[src/rtl/param_adder_pkg.sv]
// rtl/param_adder_pkg.sv - shared sizing helpers for the pipelined adder
package param_adder_pkg;

  function automatic int chunk_width(input int width, input int stages);
    return width / ((stages < 1) ? 1 : stages);
  endfunction

  function automatic bit params_ok(input int width, input int stages);
    return (width >= 1) && (stages >= 1) && (stages <= width) && ((width % stages) == 0);
  endfunction

endpackage

[src/rtl/pipe_add_stage.sv]
// rtl/pipe_add_stage.sv - one chunk add plus its pipeline register
module pipe_add_stage #(
  parameter int WIDTH = 8,
  parameter int CW    = 4,
  parameter int REM   = 4
) (
  input  logic             clk,
  input  logic             rst,
  input  logic             rdy,
  input  logic             up_valid,
  input  logic [WIDTH-1:0] a_in,
  input  logic [WIDTH-1:0] b_in,
  input  logic [WIDTH-1:0] sum_in,
  input  logic             c_in,
  output logic             v_out,
  output logic [WIDTH-1:0] a_out,
  output logic [WIDTH-1:0] b_out,
  output logic [WIDTH-1:0] sum_out,
  output logic             c_out
);

  localparam int OFF = WIDTH - REM - CW;
  // Only the REM unconsumed upper operand bits survive; the rest are tied to zero.
  localparam logic [WIDTH-1:0] HI_MASK = ~({WIDTH{1'b1}} >> REM);

  logic             v_q, v_d;
  logic [WIDTH-1:0] a_q, a_d;
  logic [WIDTH-1:0] b_q, b_d;
  logic [WIDTH-1:0] sum_q, sum_d;
  logic             c_q, c_d;
  logic [CW:0]      chunk;

  always_comb begin
    chunk = {1'b0, a_in[OFF +: CW]} + {1'b0, b_in[OFF +: CW]} + {{CW{1'b0}}, c_in};
    v_d   = v_q;
    a_d   = a_q;
    b_d   = b_q;
    sum_d = sum_q;
    c_d   = c_q;
    if (rdy) begin
      v_d              = up_valid;
      a_d              = a_in & HI_MASK;
      b_d              = b_in & HI_MASK;
      sum_d            = sum_in;
      sum_d[OFF +: CW] = chunk[CW-1:0];
      c_d              = chunk[CW];
    end
  end

  always_ff @(posedge clk) begin
    if (rst) begin
      v_q   <= 1'b0;
      a_q   <= '0;
      b_q   <= '0;
      sum_q <= '0;
      c_q   <= 1'b0;
    end else begin
      v_q   <= v_d;
      a_q   <= a_d;
      b_q   <= b_d;
      sum_q <= sum_d;
      c_q   <= c_d;
    end
  end

  assign v_out   = v_q;
  assign a_out   = a_q;
  assign b_out   = b_q;
  assign sum_out = sum_q;
  assign c_out   = c_q;

endmodule

[src/rtl/param_pipe_adder.sv]
// rtl/param_pipe_adder.sv - pipelined ripple-carry adder with valid/ready on both sides
module param_pipe_adder
  import param_adder_pkg::*;
#(
  parameter int WIDTH  = 8,
  parameter int STAGES = 2
) (
  input  logic             clk,
  input  logic             rst,
  input  logic             in_valid,
  output logic             in_ready,
  input  logic [WIDTH-1:0] a,
  input  logic [WIDTH-1:0] b,
  input  logic             cin,
  output logic             out_valid,
  input  logic             out_ready,
  output logic [WIDTH-1:0] sum,
  output logic             cout
);

  if (!params_ok(WIDTH, STAGES)) begin : g_bad_params
    $error("param_pipe_adder: need 1 <= STAGES <= WIDTH and WIDTH %% STAGES == 0");
  end

  localparam int CW = chunk_width(WIDTH, STAGES);

  logic [STAGES:0] vld;
  logic [STAGES:0] rdy;
  logic [STAGES:0] cry;
  logic [WIDTH-1:0] a_s   [STAGES+1];
  logic [WIDTH-1:0] b_s   [STAGES+1];
  logic [WIDTH-1:0] sum_s [STAGES+1];

  assign vld[0]   = in_valid;
  assign cry[0]   = cin;
  assign a_s[0]   = a;
  assign b_s[0]   = b;
  assign sum_s[0] = '0;

  // Ready ripples back from the output; an empty stage always accepts.
  always_comb begin
    rdy         = '0;
    rdy[STAGES] = out_ready;
    for (int k = STAGES - 1; k >= 0; k--) begin
      rdy[k] = !vld[k+1] || rdy[k+1];
    end
  end

  for (genvar k = 0; k < STAGES; k++) begin : g_stage
    pipe_add_stage #(
      .WIDTH (WIDTH),
      .CW    (CW),
      .REM   (WIDTH - (k + 1) * CW)
    ) u_stage (
      .clk      (clk),
      .rst      (rst),
      .rdy      (rdy[k]),
      .up_valid (vld[k]),
      .a_in     (a_s[k]),
      .b_in     (b_s[k]),
      .sum_in   (sum_s[k]),
      .c_in     (cry[k]),
      .v_out    (vld[k+1]),
      .a_out    (a_s[k+1]),
      .b_out    (b_s[k+1]),
      .sum_out  (sum_s[k+1]),
      .c_out    (cry[k+1])
    );
  end

  logic unused_tail;
  assign unused_tail = ^{a_s[STAGES], b_s[STAGES]};

  assign in_ready  = rdy[0];
  assign out_valid = vld[STAGES];
  assign sum       = sum_s[STAGES];
  assign cout      = cry[STAGES];

endmodule

[config.mk]
export PLATFORM = ihp-sg13g2
export DESIGN_NAME = param_pipe_adder
export DESIGN_NICKNAME = d
export VERILOG_FILES = /design/src/rtl/param_adder_pkg.sv /design/src/rtl/pipe_add_stage.sv /design/src/rtl/param_pipe_adder.sv
export SDC_FILE = /design/constraint.sdc
export NUM_CORES = 1
export LEC_CHECK = 0
export ABC_AREA = 1
export CAP_MARGIN = 20
export CORE_MARGIN = 30
export CORE_UTILIZATION = 30
export CTS_BUF_LIST = sg13g2_buf_4
export CTS_CLUSTER_DIAMETER = 100
export CTS_CLUSTER_SIZE = 7
export DETAILED_ROUTE_END_ITERATION = 8
export DONT_BUFFER_PORTS = 1
export PLACE_DENSITY = 0.52
export SYNTH_ARGS = -nofsm -noshare
export SYNTH_HDL_FRONTEND = slang
export SYNTH_SLANG_ARGS = --single-unit
[constraint.sdc]
create_clock -name clk -period 0.82 [get_ports clk]
set_input_delay 0.082 -clock clk [delete_from_list [all_inputs] [get_ports clk]]
set_output_delay 0.082 -clock clk [all_outputs]
set_load 0.005 [all_outputs]
[ihp-sg13g2_excerpts/config.mk]
# Excerpt of ihp-sg13g2/config.mk
# The design's config.mk overrides what is set with ?=.
export DONT_USE_CELLS += \
sg13g2_lgcp_1 \
sg13g2_sighold \
sg13g2_slgcp_1 \
sg13g2_dfrbp_2
export CORE_MARGIN ?= 17.5
export PLACE_DENSITY ?= 0.65
export MIN_ROUTING_LAYER    ?= Metal2
export MAX_ROUTING_LAYER    ?= Metal5
[ihp-sg13g2_excerpts/tech.lef]
# Excerpt of ihp-sg13g2/lef/sg13g2_tech.lef
LAYER Metal1
  TYPE ROUTING ;
  DIRECTION HORIZONTAL ;
  PITCH 0.42 ;
  WIDTH 0.16 ;
END Metal1
LAYER Metal2
  TYPE ROUTING ;
  DIRECTION VERTICAL ;
  PITCH 0.48 ;
  WIDTH 0.20 ;
END Metal2
LAYER Metal3
  TYPE ROUTING ;
  DIRECTION HORIZONTAL ;
  PITCH 0.42 ;
  WIDTH 0.20 ;
END Metal3
LAYER Metal4
  TYPE ROUTING ;
  DIRECTION VERTICAL ;
  PITCH 0.48 ;
  WIDTH 0.20 ;
END Metal4
LAYER Metal5
  TYPE ROUTING ;
  DIRECTION HORIZONTAL ;
  PITCH 0.42 ;
  WIDTH 0.20 ;
END Metal5
# Excerpt of ihp-sg13g2/lef/sg13g2_stdcell.lef
SITE CoreSite
  CLASS CORE ;
  SIZE 0.48 BY 3.78 ;
END CoreSite
[ihp-sg13g2_excerpts/setRC.tcl]
# Excerpt of ihp-sg13g2/setRC.tcl
# Resistance in kohm and capacitance in pF, per um of wire. Final timing uses extracted values instead.
set_layer_rc -layer Metal2 -resistance 2.53519E-03 -capacitance 1.69121E-04
set_layer_rc -layer Metal3 -resistance 1.54329E-03 -capacitance 1.82832E-04
set_layer_rc -layer Metal4 -resistance 6.31424E-04 -capacitance 1.66454E-04
set_layer_rc -layer Metal5 -resistance 6.84051E-04 -capacitance 8.57431E-05
set_wire_rc -signal -resistance 2.07259E-03 -capacitance 1.73072E-04
set_wire_rc -clock -resistance 2.48603E-03 -capacitance 1.44812E-04
[ihp-sg13g2_excerpts/cells.lib]
/* Parts of the Liberty data used for synthesis and timing (excerpt, values as in the source). It
   holds, for a selection of cell families, the type with the most total area after synthesis (run
   1). Some cells of the worst setup path after synthesis (run 1) are included. Delay tables are
   given for some arcs of that path, cut to the rows and columns near its slews and loads. The other
   tables are samples, cut to their first index points. Other cells, attributes and tables are
   omitted. */
/* ihp-sg13g2/lib/sg13g2_stdcell_typ_1p20V_25C.lib */
library (sg13g2_stdcell_typ_1p20V_25C) {
  delay_model : table_lookup;
  capacitive_load_unit (1,pf);
  leakage_power_unit : "1pW";
  time_unit : "1ns";
  voltage_unit : "1V";
  input_threshold_pct_fall : 50;
  input_threshold_pct_rise : 50;
  nom_temperature : 25;
  nom_voltage : 1.2;
  output_threshold_pct_fall : 50;
  output_threshold_pct_rise : 50;
  slew_lower_threshold_pct_fall : 20;
  slew_lower_threshold_pct_rise : 20;
  slew_upper_threshold_pct_fall : 80;
  slew_upper_threshold_pct_rise : 80;
  operating_conditions (sg13g2_stdcell_typ_1p20V_25C) {
    process : 1;
    temperature : 25;
    voltage : 1.2;
  }
  lu_table_template (TIMING_DELAY_7x7ds1) {
    variable_1 : input_net_transition;
    variable_2 : total_output_net_capacitance;
  }
  power_lut_template (passive_POWER_7x1ds1) {
    variable_1 : input_transition_time;
  }
  cell (sg13g2_a21oi_1) {
    area : 9.072;
    cell_leakage_power : 114.477;
    pin (Y) {
      direction : "output";
      function : "!((A1*A2)+B1)";
    }
    pin (A1) {
      direction : "input";
      capacitance : 0.00301392;
    }
    pin (A2) {
      direction : "input";
      capacitance : 0.00304949;
    }
    pin (B1) {
      direction : "input";
      capacitance : 0.00287829;
    }
  }
  cell (sg13g2_buf_8) {
    area : 23.5872;
    pin (X) {
      direction : "output";
      function : "A";
      timing () {
        related_pin : "A";
        timing_sense : positive_unate;
        timing_type : combinational;
        cell_rise (TIMING_DELAY_7x7ds1) {
          index_1 ("0.174, 0.3294");
          index_2 ("0.001, 0.1872, 0.312");
          values ( \
            "0.118276, 0.194256, 0.23788", \
            "0.153844, 0.234287, 0.277558" \
          );
        }
      }
    }
    pin (A) {
      direction : "input";
      capacitance : 0.00856578;
    }
  }
  cell (sg13g2_dfrbpq_1) {
    area : 48.9888;
    cell_leakage_power : 510.516;
    pin (Q) {
      direction : "output";
      function : "IQ";
      timing () {
        related_pin : "CLK";
        timing_sense : non_unate;
        timing_type : rising_edge;
        cell_rise (TIMING_DELAY_7x7ds1) {
          index_1 ("0.0186, 0.0966");
          index_2 ("0.001, 0.0234");
          values ( \
            "0.156312, 0.221556", \
            "0.193883, 0.259702" \
          );
        }
      }
    }
    pin (CLK) {
      direction : "input";
      capacitance : 0.00276968;
      internal_power () {
        rise_power (passive_POWER_7x1ds1) {
          index_1 ("0.0186, 0.0966, 0.174");
          values ( \
            "0.0110468, 0.0106605, 0.0106869" \
          );
        }
      }
    }
    pin (D) {
      direction : "input";
      capacitance : 0.00141962;
    }
    pin (RESET_B) {
      direction : "input";
      capacitance : 0.00508666;
    }
    ff (IQ,IQN) {
      clear : "RESET_B'";
      clocked_on : "CLK";
      next_state : "D";
    }
  }
  cell (sg13g2_nand2_1) {
    area : 7.2576;
    cell_leakage_power : 81.2456;
    pin (Y) {
      direction : "output";
      function : "!(A*B)";
    }
    pin (A) {
      direction : "input";
      capacitance : 0.00288593;
    }
    pin (B) {
      direction : "input";
      capacitance : 0.00297812;
    }
  }
  cell (sg13g2_nand2_2) {
    area : 10.8864;
    pin (Y) {
      direction : "output";
      function : "!(A*B)";
      timing () {
        related_pin : "A";
        timing_sense : negative_unate;
        timing_type : combinational;
        cell_fall (TIMING_DELAY_7x7ds1) {
          index_1 ("0.0186, 0.0966, 0.174");
          index_2 ("0.001, 0.0468");
          values ( \
            "0.027759, 0.128487", \
            "0.0486642, 0.169885", \
            "0.0604594, 0.205843" \
          );
        }
      }
    }
    pin (A) {
      direction : "input";
      capacitance : 0.00559162;
    }
    pin (B) {
      direction : "input";
      capacitance : 0.00571313;
    }
  }
  cell (sg13g2_nor2b_2) {
    area : 12.7008;
    pin (Y) {
      direction : "output";
      function : "!(A+!B_N)";
      timing () {
        related_pin : "B_N";
        timing_sense : positive_unate;
        timing_type : combinational;
        cell_rise (TIMING_DELAY_7x7ds1) {
          index_1 ("0.0186, 0.0966, 0.174");
          index_2 ("0.001, 0.0468, 0.078");
          values ( \
            "0.0785573, 0.213982, 0.30378", \
            "0.116584, 0.252127, 0.34221", \
            "0.14183, 0.278166, 0.368214" \
          );
        }
      }
    }
    pin (A) {
      direction : "input";
      capacitance : 0.00567165;
    }
    pin (B_N) {
      direction : "input";
      capacitance : 0.00268047;
    }
  }
  cell (sg13g2_o21ai_1) {
    area : 9.072;
    cell_leakage_power : 126.64;
    pin (Y) {
      direction : "output";
      function : "!((A1+A2)*B1)";
    }
    pin (A1) {
      direction : "input";
      capacitance : 0.00337155;
    }
    pin (A2) {
      direction : "input";
      capacitance : 0.0033406;
    }
    pin (B1) {
      direction : "input";
      capacitance : 0.00320963;
    }
  }
}
**Word level (Yosys, flattened, before mapping)**

Index checks and enable logic that the tools add are counted.

- Register bits: 24
- Input bits: 21
- Logic and storage cells: 16
- Output and inout bits: 11

- Add/subtract/negate cells: 4
- Reduce and logical (&&, ||, !) cells: 4

Operator list:

| cell | count |
|---|---|
| adder 4 x 4 -> 5 bit | 2 |
| adder 5 x 1 -> 5 bit | 2 |
| zero test 1 bit | 2 |
| logical OR 1 bit | 2 |

**Logic depth before layout (Yosys ltp)**

Gate-level depths: netlist (run 1).

- Depth after elaboration: 3
- Gate-level depth with buffers: 9
- Depth with buffers taken out: 9

**By module**

Synthesis (run 1) repeated with hierarchy kept, for this count alone.

- Cells, all modules: 189
- Area total of the unflattened synthesis: 2763.3 um^2

Modules (own cells, without submodules):

| module | cells each | area each (um^2) | seq. area each (um^2) | times used |
|---|---|---|---|---|
| pipe_add_stage (g_stage[0].u_stage) | 106 | 1640.2 | 881.8 | 1 |
| pipe_add_stage (g_stage[1].u_stage) | 79 | 1088.6 | 489.9 | 1 |
| param_pipe_adder | 4 | 34.5 | 0.0 | 1 |

**Least setup slack after synthesis (run 1)**

No wires, ideal clock.

- Path type: reg2reg
- From: reg g_stage[1].u_stage.v_q
- To: reg g_stage[0].u_stage.sum_q[3]
- Stages on the path, launching flop included: 7
- Required time: 0.698 ns
- Path slack: -0.072 ns
- Buffers on the path: 1
- Arrival time: 0.770 ns
- Period minus slack after synthesis: 0.892 ns
- Library setup time: 0.122 ns
- Path through: dfrbpq_1 > nor2b_2 > inv_4 > nor2_2 > buf_8 > nand2_2 > a21oi_1

- Word-level cells in the longest chain between the ends: 3

Ends and longest elaborated chain:

| what | RTL line | text |
|---|---|---|
| from (decl) | pipe_add_stage.sv:26 | `logic v_q, v_d;` |
| from (signal assigned) | pipe_add_stage.sv:58 | `v_q <= v_d;` |
| zero test 1 bit | param_pipe_adder.sv:45 | `rdy[k] = !vld[k+1] \|\| rdy[k+1];` |
| logical OR 1 bit (2 in series) | param_pipe_adder.sv:45 |  |
| to (signal assigned) | pipe_add_stage.sv:61 | `sum_q <= sum_d;` |
| to (decl) | pipe_add_stage.sv:29 | `logic [WIDTH-1:0] sum_q, sum_d;` |

No other way between the ends.
A chain may end at the register's enable or synchronous reset.

**Worst setup path after layout (run 1)**

- From: reg g_stage[1].u_stage.v_q
- To: out in_ready

- Word-level cells in the longest chain between the ends: 3

Ends and longest elaborated chain:

| what | RTL line | text |
|---|---|---|
| zero test 1 bit | param_pipe_adder.sv:45 |  |
| logical OR 1 bit (2 in series) | param_pipe_adder.sv:45 |  |
| to (decl) | param_pipe_adder.sv:11 | `output logic in_ready,` |

No other way between the ends.

**Use of the excerpt's cells after synthesis (run 1)**

Cells by type:

| cell | count | total area (um^2) |
|---|---|---|
| dfrbpq_1 | 24 | 1175.7 |
| a21oi_1 | 26 | 235.9 |
| o21ai_1 | 22 | 199.6 |
| nand2_1 | 19 | 137.9 |
| buf_8 | 1 | 23.6 |
| nor2b_2 | 1 | 12.7 |
| nand2_2 | 1 | 10.9 |
| other types (10) | 46 | 408.2 |
| all cells | 140 | 2204.5 |

**Worst setup path after synthesis (run 1), arc by arc**

No wires, ideal clock.

- Path type: reg2reg
- Launch clock arrival: 0.0000 ns

Arc by arc:

| cell | arc | edges | input slew (ns) | load (pF) | cell delay (ns) | arrival at the output (ns) |
|---|---|---|---|---|---|---|
| dfrbpq_1 | CLK -> Q | rise -> rise | 0.0000 | 0.0077 | 0.1669 | 0.1669 |
| nor2b_2 | B_N -> Y | rise -> rise | 0.0430 | 0.0137 | 0.1280 | 0.2949 |
| inv_4 | A -> Y | rise -> fall | 0.0748 | 0.0330 | 0.0543 | 0.3493 |
| nor2_2 | B -> Y | fall -> rise | 0.0403 | 0.0484 | 0.1819 | 0.5311 |
| buf_8 | A -> X | rise -> rise | 0.2143 | 0.0334 | 0.1409 | 0.6720 |
| nand2_2 | A -> Y | rise -> fall | 0.0387 | 0.0030 | 0.0378 | 0.7098 |
| a21oi_1 | A2 -> Y | fall -> rise | 0.0258 | 0.0014 | 0.0600 | 0.7698 |

- Arrival time: 0.7698 ns
- Required time: 0.6979 ns
- Path slack: -0.0719 ns

==> results.md, run 1 <==
* H-tree depth at 2
* Rows at 22
* DR vias/cell at 4.94
* Synth cell types at 17
* Max FO, Critical Path at 2
* Detailed Routing Iterations Pass 1 at 4
* Initial Util at 31.0%
* Required @ worst endpoint at 0.74 ns
* Final ANT Viol Nets at 0
* Setup TNS at -1.02 ns
* Hold Crit Class: in -> reg
* R2R Path End: g_stage[0].u_stage.b_out[4]
* Status: finished, violations left
* Worst Tran Pin Value at 0.169 ns
* Normalized max-slew margin at 93.3%
* Max-fanout violation count at 0
* Final hold viol count at 0
* Warnings from Yosys at 1
* DRC Markers at 0
* Final setup fails at 18
* Maximum root-to-sink buffer count at 2
* DP HPWL at 3.49 mm
* Vias in the first global route at 1097
* WL Metal4 at 28 um
* Pwr dens at 858 nW/um^2
* Tap cells at 0
* Initial antenna violation count at 0
* Initial DRC Count at 26
* Leakage power at 276 nW
* CP Launch Point: g_stage[1].u_stage.v_out
* Global-route wire length before repair at 6.91 mm
* Hold depth at 2
* GRT overflow at 0
* Fin. max-slew vios at 0
* Most common cell after layout, fill and taps aside: tiehi
* Chip width at 146 um
* Reg2Reg Depth at 8
* Crit Path Category: reg -> out
* Crit-path cells: nor2b_2 > inv_4 > nor2_2 > buf_8 > inv_8 > buf_8 > buf_8
* Max incr delay on CP at 0.18 ns
* Net Switching at 0.405 mW
* RR Startpoint: g_stage[1].u_stage.v_out
* RSZ-0062 raised after global routing: yes
* Root buf cell: buf_4
* Post-synthesis sequential area ratio at 53.3%
* Share of cells above drive strength 1 at 16.9%
* Clock Sinks at 24
* Failing checks: negative setup slack
* Crit path setup slack, layout at -0.110 ns
* CTS tree: built
* Cts bufs inserted at 5
* Int Power at 2.03 mW
* Arr. time, crit path at 0.85 ns
* Uppermost layer routed: Metal4
* Peak VDD IR at 0.00334 V
* Seq pwr share at 71.3%
* Slowest CP cell: dfrbpq_1
* Achievable Freq at 1.08 GHz
* Post-Route WL at 4.33 mm
* Synthesized instance count at 140
* Routed length per placed instance at 22.2 um
* Crit. End Element: primary output
* CP Launch Type: flip-flop
* Comb power frac at 9.8%
* Buffers on Ports at 0
* Area Growth Syn to Fin at 28.9%
* Metal3 wire length at 1.70 mm
* Most frequent cells in the layout: tiehi, a21oi_1, o21ai_1, dfrbpq_1, inv_1
* Final net count at 218
* Largest net degree at the start of global routing at 9
* Die footprint at 21200 sq um
* GRT Util Overall at 2.95%
* Die Span Y at 146 um
* Core footprint at 7110 sq um
* Clock group share of total power at 18.9%
* Period utilization at 113%
* Sw Share at 16.6%
* R2R setup slack at -0.08 ns
* Clk_skew at 0.00133 ns
* Filler cells at 475
* WHS at 0.0327 ns
* Max-Cap Viols at 0
* Clock-pin slew on the worst setup and hold paths at 0.04 ns
* #FFs+latches synth at 24
* Vias at 964
* Top-level port count at 32
* Critical Path Most Common Cell: buf_8
* CP endpoint: in_ready
* Placer Congestion at 0.497
* HP Start: a[4]
* Min Tclk post-route at 0.930 ns
* Number of diodes at 0
* Synth Area per Inst at 15.7 sq um
* Mapped Area at 2200 sq um
* Pre-CTS WS at -0.0487 ns
* Clk Latency, worst-skew pair at 0.19 ns
* WL Metal2 at 2.61 mm
[kinds of logic after synthesis]
logic type / after synthesis / synth area share (%)
other: 1 / 0.329
AND/OR/NAND/NOR: 30 / 10.9
AO/OA/AOI/OAI: 48 / 19.8
buffers and inverters: 25 / 7.74
XOR/XNOR: 12 / 7.90
flip-flops: 24 / 53.3
[power groups by stage]
stage                     Combinational, mW  Clock (mW)  Sequential (mW)
after floorplan                       0.154           0             1.74
after global placement                0.199           0             1.76
after detailed placement              0.207           0             1.76
after CTS                             0.232       0.480             1.74
after global routing                  0.276       0.514             1.75
final                                 0.239       0.461             1.74
[sequential cells by signal, indices dropped and copies added (netlist names)]
name / flops
g_stage.u_stage.sum_out: 12
g_stage.u_stage.a_out: 4
g_stage.u_stage.b_out: 4
g_stage.u_stage.c_out: 2
g_stage.u_stage.v_out: 2
[cell usage after synthesis, drive strengths merged]
| cell type | count | area [sq um] |
|---|---|---|
| buf | 4 | 45.4 |
| tiehi | 1 | 7.26 |
| nor2b | 3 | 30.8 |
| o21ai | 22 | 200 |
| nand2 | 20 | 149 |
| xor2 | 6 | 87.1 |
| inv | 21 | 125 |
| xnor2 | 6 | 87.1 |
| dfrbpq | 24 | 1180 |
| nor2 | 3 | 25.4 |
| nand3 | 4 | 36.3 |
| a21oi | 26 | 236 |
[worst max-delay path: cells and delay by family (launching register included)]
kind,cells,cell delay [ns]
buffers and inverters,5,0.29
AND/OR/NAND/NOR,2,0.19
flip-flops,1,0.18
[area by class of cell]
cell class                 instances  area [sq um]  share of cell area (%)
sequential                        24          1180                    41.5
multi-input combinational         90           885                    31.2
timing repair buffer              31           397                    14.0
tie                               24           174                    6.13
inverter                          21           132                    4.66
clock buffer                       5          72.6                    2.55
[through the flow]
step | total power [mW] | std cells | util, % | area [sq um]
final | 2.44 | 195 | 40.0 | 2840
after global routing | 2.54 | 195 | 40.0 | 2840
after CTS | 2.45 | 194 | 39.3 | 2790
after detailed placement | 1.96 | 180 | 35.8 | 2550
after global placement | 1.96 | 180 | 35.8 | 2550
after floorplan | 1.89 | 163 | - | 2380
[worst min path at each step]
stage                     slack, ns                             to
final                          0.03    g_stage[0].u_stage.a_out[4]
after global routing           0.03    g_stage[0].u_stage.b_out[5]
after CTS                     0.003       g_stage[0].u_stage.c_out
after detailed placement       0.14       g_stage[0].u_stage.v_out
after global placement         0.14  g_stage[0].u_stage.sum_out[3]
after floorplan                0.13  g_stage[0].u_stage.sum_out[3]
[per-layer routing]
metal / up-vias / GRT usage, %
Metal1: 565 / -
Metal2: 392 / 7.85
Metal3: 7 / 4.36
Metal4: 0 / 0
Metal5: - / 0
[what timing repair did]
item                                    in CTS  in global routing
pin swaps                                    3                  5
endpoints found under the setup margin      13                 24
hold endpoints to repair                     5                  1
hold buffers                                 3                  1
setup buffers                                6                  0
gates cloned                                 0                  0
gates resized for setup                     14                  5
(Power assumes the default switching activity.)
==> inputs of run 2 (changes only) <==
--- a/config.mk
+++ b/config.mk
@@ -5,7 +5,6 @@
 export SDC_FILE = /design/constraint.sdc
 export NUM_CORES = 1
 export LEC_CHECK = 0
-export ABC_AREA = 1
 export CAP_MARGIN = 20
 export CORE_MARGIN = 30
 export CORE_UTILIZATION = 30
==> run 2 against run 1 <==
Critical path type is now reg -> reg. Register-to-register slack is essentially flat. Cell count is 12% higher. Synthesized area up 7.0%. Maximum frequency increased by 2.3%. Core utilization rose by 3.1 points. The flow still finishes with violations (negative setup slack). Combinational power increased by 28%.
==> results.md, run 2 <==
* Mapped Area at 2360 sq um
* Routed length per placed instance at 23.4 um
* RSZ-0062 raised after global routing: yes
* Clk_skew at 0.00457 ns
* Grt Metal2 use at 8.62%
* WL Metal2 at 3.05 mm
* GRT overflow at 0
* Yosys top cell by area: dfrbpq_1
* CTS tree: built
* Max-Cap Viols at 0
* Busiest grt layer: Metal2
* Seq pwr share at 68.4%
* Initial DRC Count at 47
* Metal3 wire length at 1.97 mm
* Crit. End Element: flip-flop
* Synthesized instance count at 151
* Failing checks: negative setup slack
* Filler cells at 500
* Max reg flops at 12
* Buffers on Ports at 0
* Initial Util at 30.7%
* Most common cell after layout, fill and taps aside: nand2_1
* Top_reg_cell synth: dfrbpq_1
* Final instance area at 3310 sq um
* Final setup fails at 17
* Max-fanout violation count at 0
* Die Span Y at 149 um
* Maximum root-to-sink buffer count at 2
* Share of cells above drive strength 1 at 26.0%
* Post-synthesis sequential area ratio at 49.8%
* Top-level port count at 32
* Number of diodes at 0
* Slowest CP cell: dfrbpq_2
* Core footprint at 7680 sq um
* Int Power at 2.08 mW
* Leakage power at 288 nW
* Peak VDD IR at 0.00492 V
* Synth Area per Inst at 15.6 sq um
* Comb power frac at 12.0%
* Period utilization at 111%
* Warnings from Yosys at 1
* Normalized max-slew margin at 92.4%
* Most frequent cells in the layout: nand2_1, tiehi, dfrbpq_1, buf_1, a21oi_1
* Area Growth Syn to Fin at 40.4%
* Net Switching at 0.449 mW
* Overall power at 2.53 mW
* Arr. time, crit path at 0.99 ns
* Clock-pin slew on the worst setup and hold paths at 0.05 ns
* Clock group share of total power at 19.5%
* Rows at 23
* Placed Area at 2690 sq um
* Global-route wire length before repair at 7.60 mm
* Clk Latency, worst-skew pair at 0.20 ns
* Vias in the first global route at 1127
* Most frequent cells after synthesis: nand2_1, a21oi_1, dfrbpq_1
* Final hold viol count at 0
* Post-Route WL at 5.13 mm
* Worst Tran Pin Value at 0.191 ns
* Required @ worst endpoint at 0.90 ns
* Status: finished, violations left
* Pre-CTS WS at -0.0820 ns
* DP HPWL at 3.87 mm
* Top delay family on crit path: compound AO/OA/AOI/OAI gates
* Area share of the largest cell type after synthesis at 49.8%
* Min Tclk post-route at 0.909 ns
* Root buf cell: buf_4
* Placer Congestion at 0.487
* Synth top area cells: dfrbpq_1, nand2_1, a21oi_1
* Grt Metal4 use at 0%
* Tap cells at 0
* Max incr delay on CP at 0.21 ns
* GR Util Metal3 at 4.59%
* Pwr dens at 764 nW/um^2
* Clock Sinks at 24
* Fin. max-slew vios at 0
* Chip width at 149 um
* Sw Share at 17.7%
* Worst path buffer plus inverter count at 0
* Largest net degree at the start of global routing at 21
* Initial antenna violation count at 0
* Final ANT Viol Nets at 0
* Detailed Routing Iterations Pass 1 at 4
* Synth cell types at 27
* Crit-path cells: a22oi_1 > a21o_1 > a22oi_1 > a21oi_1 > a21oi_1
* Final net count at 240
* Cts bufs inserted at 5
* CP Launch Type: flip-flop
* WL Metal4 at 112 um
* H-tree depth at 2
* Crit Path Category: reg -> reg
* Achievable Freq at 1.10 GHz
* DRC Markers at 0
* Vias at 1134
* Crit path setup slack, layout at -0.0893 ns
* GRT Util Overall at 3.19%
* DR vias/cell at 5.18
* #FFs+latches synth at 24
* Hold Crit Class: in -> reg
* Max FO, Critical Path at 6
* Most instantiated library cell after synthesis: nand2_1
* Die footprint at 22100 sq um
[run 2: layout make-up]
| class | count | area, sq um | share of cell area (%) |
|---|---|---|---|
| sequential | 24 | 1180 | 35.7 |
| clock buffer | 5 | 72.6 | 2.19 |
| multi-input combinational | 115 | 1210 | 36.7 |
| inverter | 5 | 32.7 | 0.986 |
| tie | 24 | 174 | 5.26 |
| timing repair buffer | 44 | 624 | 18.8 |
| clock inverter | 2 | 10.9 | 0.329 |
[run 2: path summary, 6_finish.rpt]
check                                 from                            end  slack (ns)  depth (start not counted)
min                                   a[3]       g_stage[0].u_stage.c_out        0.01                          2
max            g_stage[0].u_stage.b_out[4]       g_stage[1].u_stage.c_out       -0.09                          5
max reg2reg    g_stage[0].u_stage.b_out[4]       g_stage[1].u_stage.c_out       -0.09                          5
min reg2reg  g_stage[0].u_stage.sum_out[0]  g_stage[0].u_stage.sum_out[0]        0.30                          2
[run 2: timing repair]
item,in CTS,in global routing
pin swaps,4,20
hold endpoints to repair,20,0
setup buffers,3,6
setup endpoints to repair,4,25
resized for setup,9,40
hold buffers,9,0
[run 2: power groups by stage]
stage / registers (mW) / logic (mW) / clock network, mW
2_1_floorplan: 1.74 / 0.165 / 0
3_3_place_gp: 1.75 / 0.207 / 0
3_5_place_dp: 1.75 / 0.213 / 0
4_1_cts: 1.73 / 0.259 / 0.516
5_1_grt: 1.74 / 0.336 / 0.557
6_report: 1.73 / 0.305 / 0.494
[run 2: worst reg2reg max path: cells and delay by family (launching register included)]
kind               cells  stage delay (ns)
AOI/OAI and AO/OA      5             0.58
DFF                    1             0.21
[run 2: logic make-up (layout without fill, tap and decap cells)]
logic type	after synthesis	count (layout)	synth area share, %
AO/OA/AOI/OAI	41	41	17.3
XOR/XNOR	13	13	8.00
flip-flops	24	24	49.8
buffers and inverters	11	56	3.38
other	1	24	0.308
AND/OR/NAND/NOR	61	61	21.2
[run 2: routing by layer]
metal / share of wire [%] / vias to the layer above
Metal1: - / 637
Metal2: 59 / 475
Metal3: 38 / 22
Metal5: 0 / -
Metal4: 2.2 / 0
[run 2: stage by stage]
step	instances	TNS [ns]	hold slack, ns	util [%]
2_1_floorplan	174	0	0.185	-
3_3_place_gp	192	-0.0201	0.149	35.0
3_5_place_dp	192	-0.160	0.151	35.0
4_1_cts	211	-0.476	0.0112	38.9
5_1_grt	219	-1.58	0.000418	43.1
6_report	219	-0.671	0.0126	43.1
==> inputs of run 3 (changes only) <==
--- a/config.mk
+++ b/config.mk
@@ -6,6 +6,7 @@
 export NUM_CORES = 1
 export LEC_CHECK = 0
 export CAP_MARGIN = 20
+export CORE_ASPECT_RATIO = 0.5
 export CORE_MARGIN = 30
 export CORE_UTILIZATION = 30
 export CTS_BUF_LIST = sg13g2_buf_4
==> run 3 against run 2 <==
The flow still finishes with violations (negative setup slack). Non-clock buffer count is 4 higher. Hold slack worse by 0.0020 ns. Setup slack better by 0.0095 ns. Combinational power is 2% lower. Sequential cell count stayed put.
==> results.md, run 3 (synthesis gave the netlist of run 2 again) <==
* Status: finished, violations left
* Failing checks: negative setup slack
* Area Growth Syn to Fin at 39.8%
* Hold Crit Class: in -> reg
* Die Span Y at 123 um
* Clk_skew at 0.00282 ns
* CP Launch Type: flip-flop
* CTS tree: built
* Rows at 16
* Clock Sinks at 24
* Die footprint at 22700 sq um
* Number of diodes at 0
* Post-Route WL at 5.08 mm
* Max-Cap Viols at 0
* Global-route wire length before repair at 7.74 mm
* GRT overflow at 0
* H-tree depth at 2
* Final net count at 244
* Peak VDD IR at 0.00927 V
* Routed length per placed instance at 22.7 um
* Buffers on Ports at 0
* Leakage power at 282 nW
* Hold depth at 2
* Initial antenna violation count at 0
* Vias at 1141
* Fin. max-slew vios at 0
* Most common cell after layout, fill and taps aside: tiehi
* Reg2Reg Depth at 5
* Area of the multi-input gates at 1220 sq um
* HP Start: a[6]
* Filler cells at 479
* Maximum root-to-sink buffer count at 2
* Arr. time, crit path at 0.97 ns
* Tap cells at 0
* Period utilization at 110%
* Vias in the first global route at 1242
* CP Launch Point: g_stage[0].u_stage.b_out[4]
* Achievable Freq at 1.11 GHz
* Worst Tran Pin Value at 0.177 ns
* Util after Layout at 43.7%
* Sequential cell area at 1180 sq um
* Clk Latency, worst-skew pair at 0.19 ns
* RR Startpoint: g_stage[0].u_stage.b_out[4]
* DR vias/cell at 5.09
* Final ANT Viol Nets at 0
* Initial Util at 31.2%
* Crit path setup slack, layout at -0.0798 ns
* Largest net degree at the start of global routing at 21
* Max reg flops at 12
* Clock-pin slew on the worst setup and hold paths at 0.05 ns
* Core footprint at 7550 sq um
* Most frequent cells in the layout: tiehi, nand2_1, buf_1, dfrbpq_1, a21oi_1
* Min Tclk post-route at 0.900 ns
* Placer Congestion at 0.489
* Share of cells above drive strength 1 at 28.1%
* Final hold viol count at 0
* Detailed Routing Iterations Pass 1 at 4
* DRC Markers at 0
* Initial DRC Count at 69
* Max FO, Critical Path at 6
* Chip width at 185 um
* Normalized max-slew margin at 92.9%
* GRT Util Overall at 2.99%
* Final setup fails at 12
* Cts bufs inserted at 5
* RSZ-0062 raised after global routing: yes
* Max-fanout violation count at 0
* Crit. End Element: flip-flop
* DP HPWL at 3.82 mm
* Required @ worst endpoint at 0.89 ns
* Top-level port count at 32
* Crit Path Category: reg -> reg
* Pwr dens at 769 nW/um^2
* Root buf cell: buf_4
* WHS at 0.0106 ns
==> run 3: path summary, 6_finish.rpt <==
| kind | slack (ns) | to |
|---|---|---|
| max | -0.08 | g_stage[1].u_stage.c_out |
| min | 0.01 | g_stage[0].u_stage.a_out[6] |
| max reg2reg | -0.08 | g_stage[1].u_stage.c_out |
| min reg2reg | 0.29 | g_stage[0].u_stage.sum_out[0] |
==> run 3: routing by layer <==
metal	up-vias	wire length, um	global-route usage, %
Metal3	10	2100	4.82
Metal5	-	0	0
Metal1	646	-	-
Metal2	485	2940	7.39
Metal4	0	40	0
==> run 3: where the power goes <==
| part | switching (mW) | total (mW) | internal, mW |
|---|---|---|---|
| Combinational | 0.142 | 0.300 | 0.157 |
| Clock | 0.266 | 0.503 | 0.236 |
| Sequential | 0.0433 | 1.73 | 1.69 |
| Total | 0.452 | 2.53 | 2.08 |
==> run 3: through the flow <==
stage	power [mW]	std cells	setup TNS, ns	setup WS (ns)	instance area [sq um]
6_report	2.53	224	-0.290	-0.0798	3300
5_1_grt	2.64	224	-1.28	-0.123	3300
2_1_floorplan	1.90	174	0	0.0121	2530
3_3_place_gp	1.96	192	-0.0119	-0.0119	2670
3_5_place_dp	1.97	192	-0.0764	-0.0475	2670
4_1_cts	2.52	212	-0.217	-0.0671	2940
==> run 3: area by class of cell <==
| cell class | count | area share, % |
|---|---|---|
| clock inverters | 3 | 0.495 |
| flip-flops and latches | 24 | 35.9 |
| multi-input cells | 115 | 36.9 |
| tie cells | 24 | 5.28 |
| inverters | 5 | 0.991 |
| repair buffers | 48 | 18.2 |
| clock buffers | 5 | 2.20 |
==> run 3: timing repair <==
item	CTS	global route
pin swaps	2	17
setup buffers	3	9
gates cloned	0	0
setup endpoints to repair	7	24
resized for setup	3	50
hold buffers	9	0
hold endpoints to repair	20	0
==> run 3: critical path, stage by stage, from the launching register on <==
cell,delay [ns]
dfrbpq_2,0.22
a22oi_1,0.10
a21o_1,0.13
a22oi_1,0.15
a21oi_1,0.10
a21oi_1,0.08
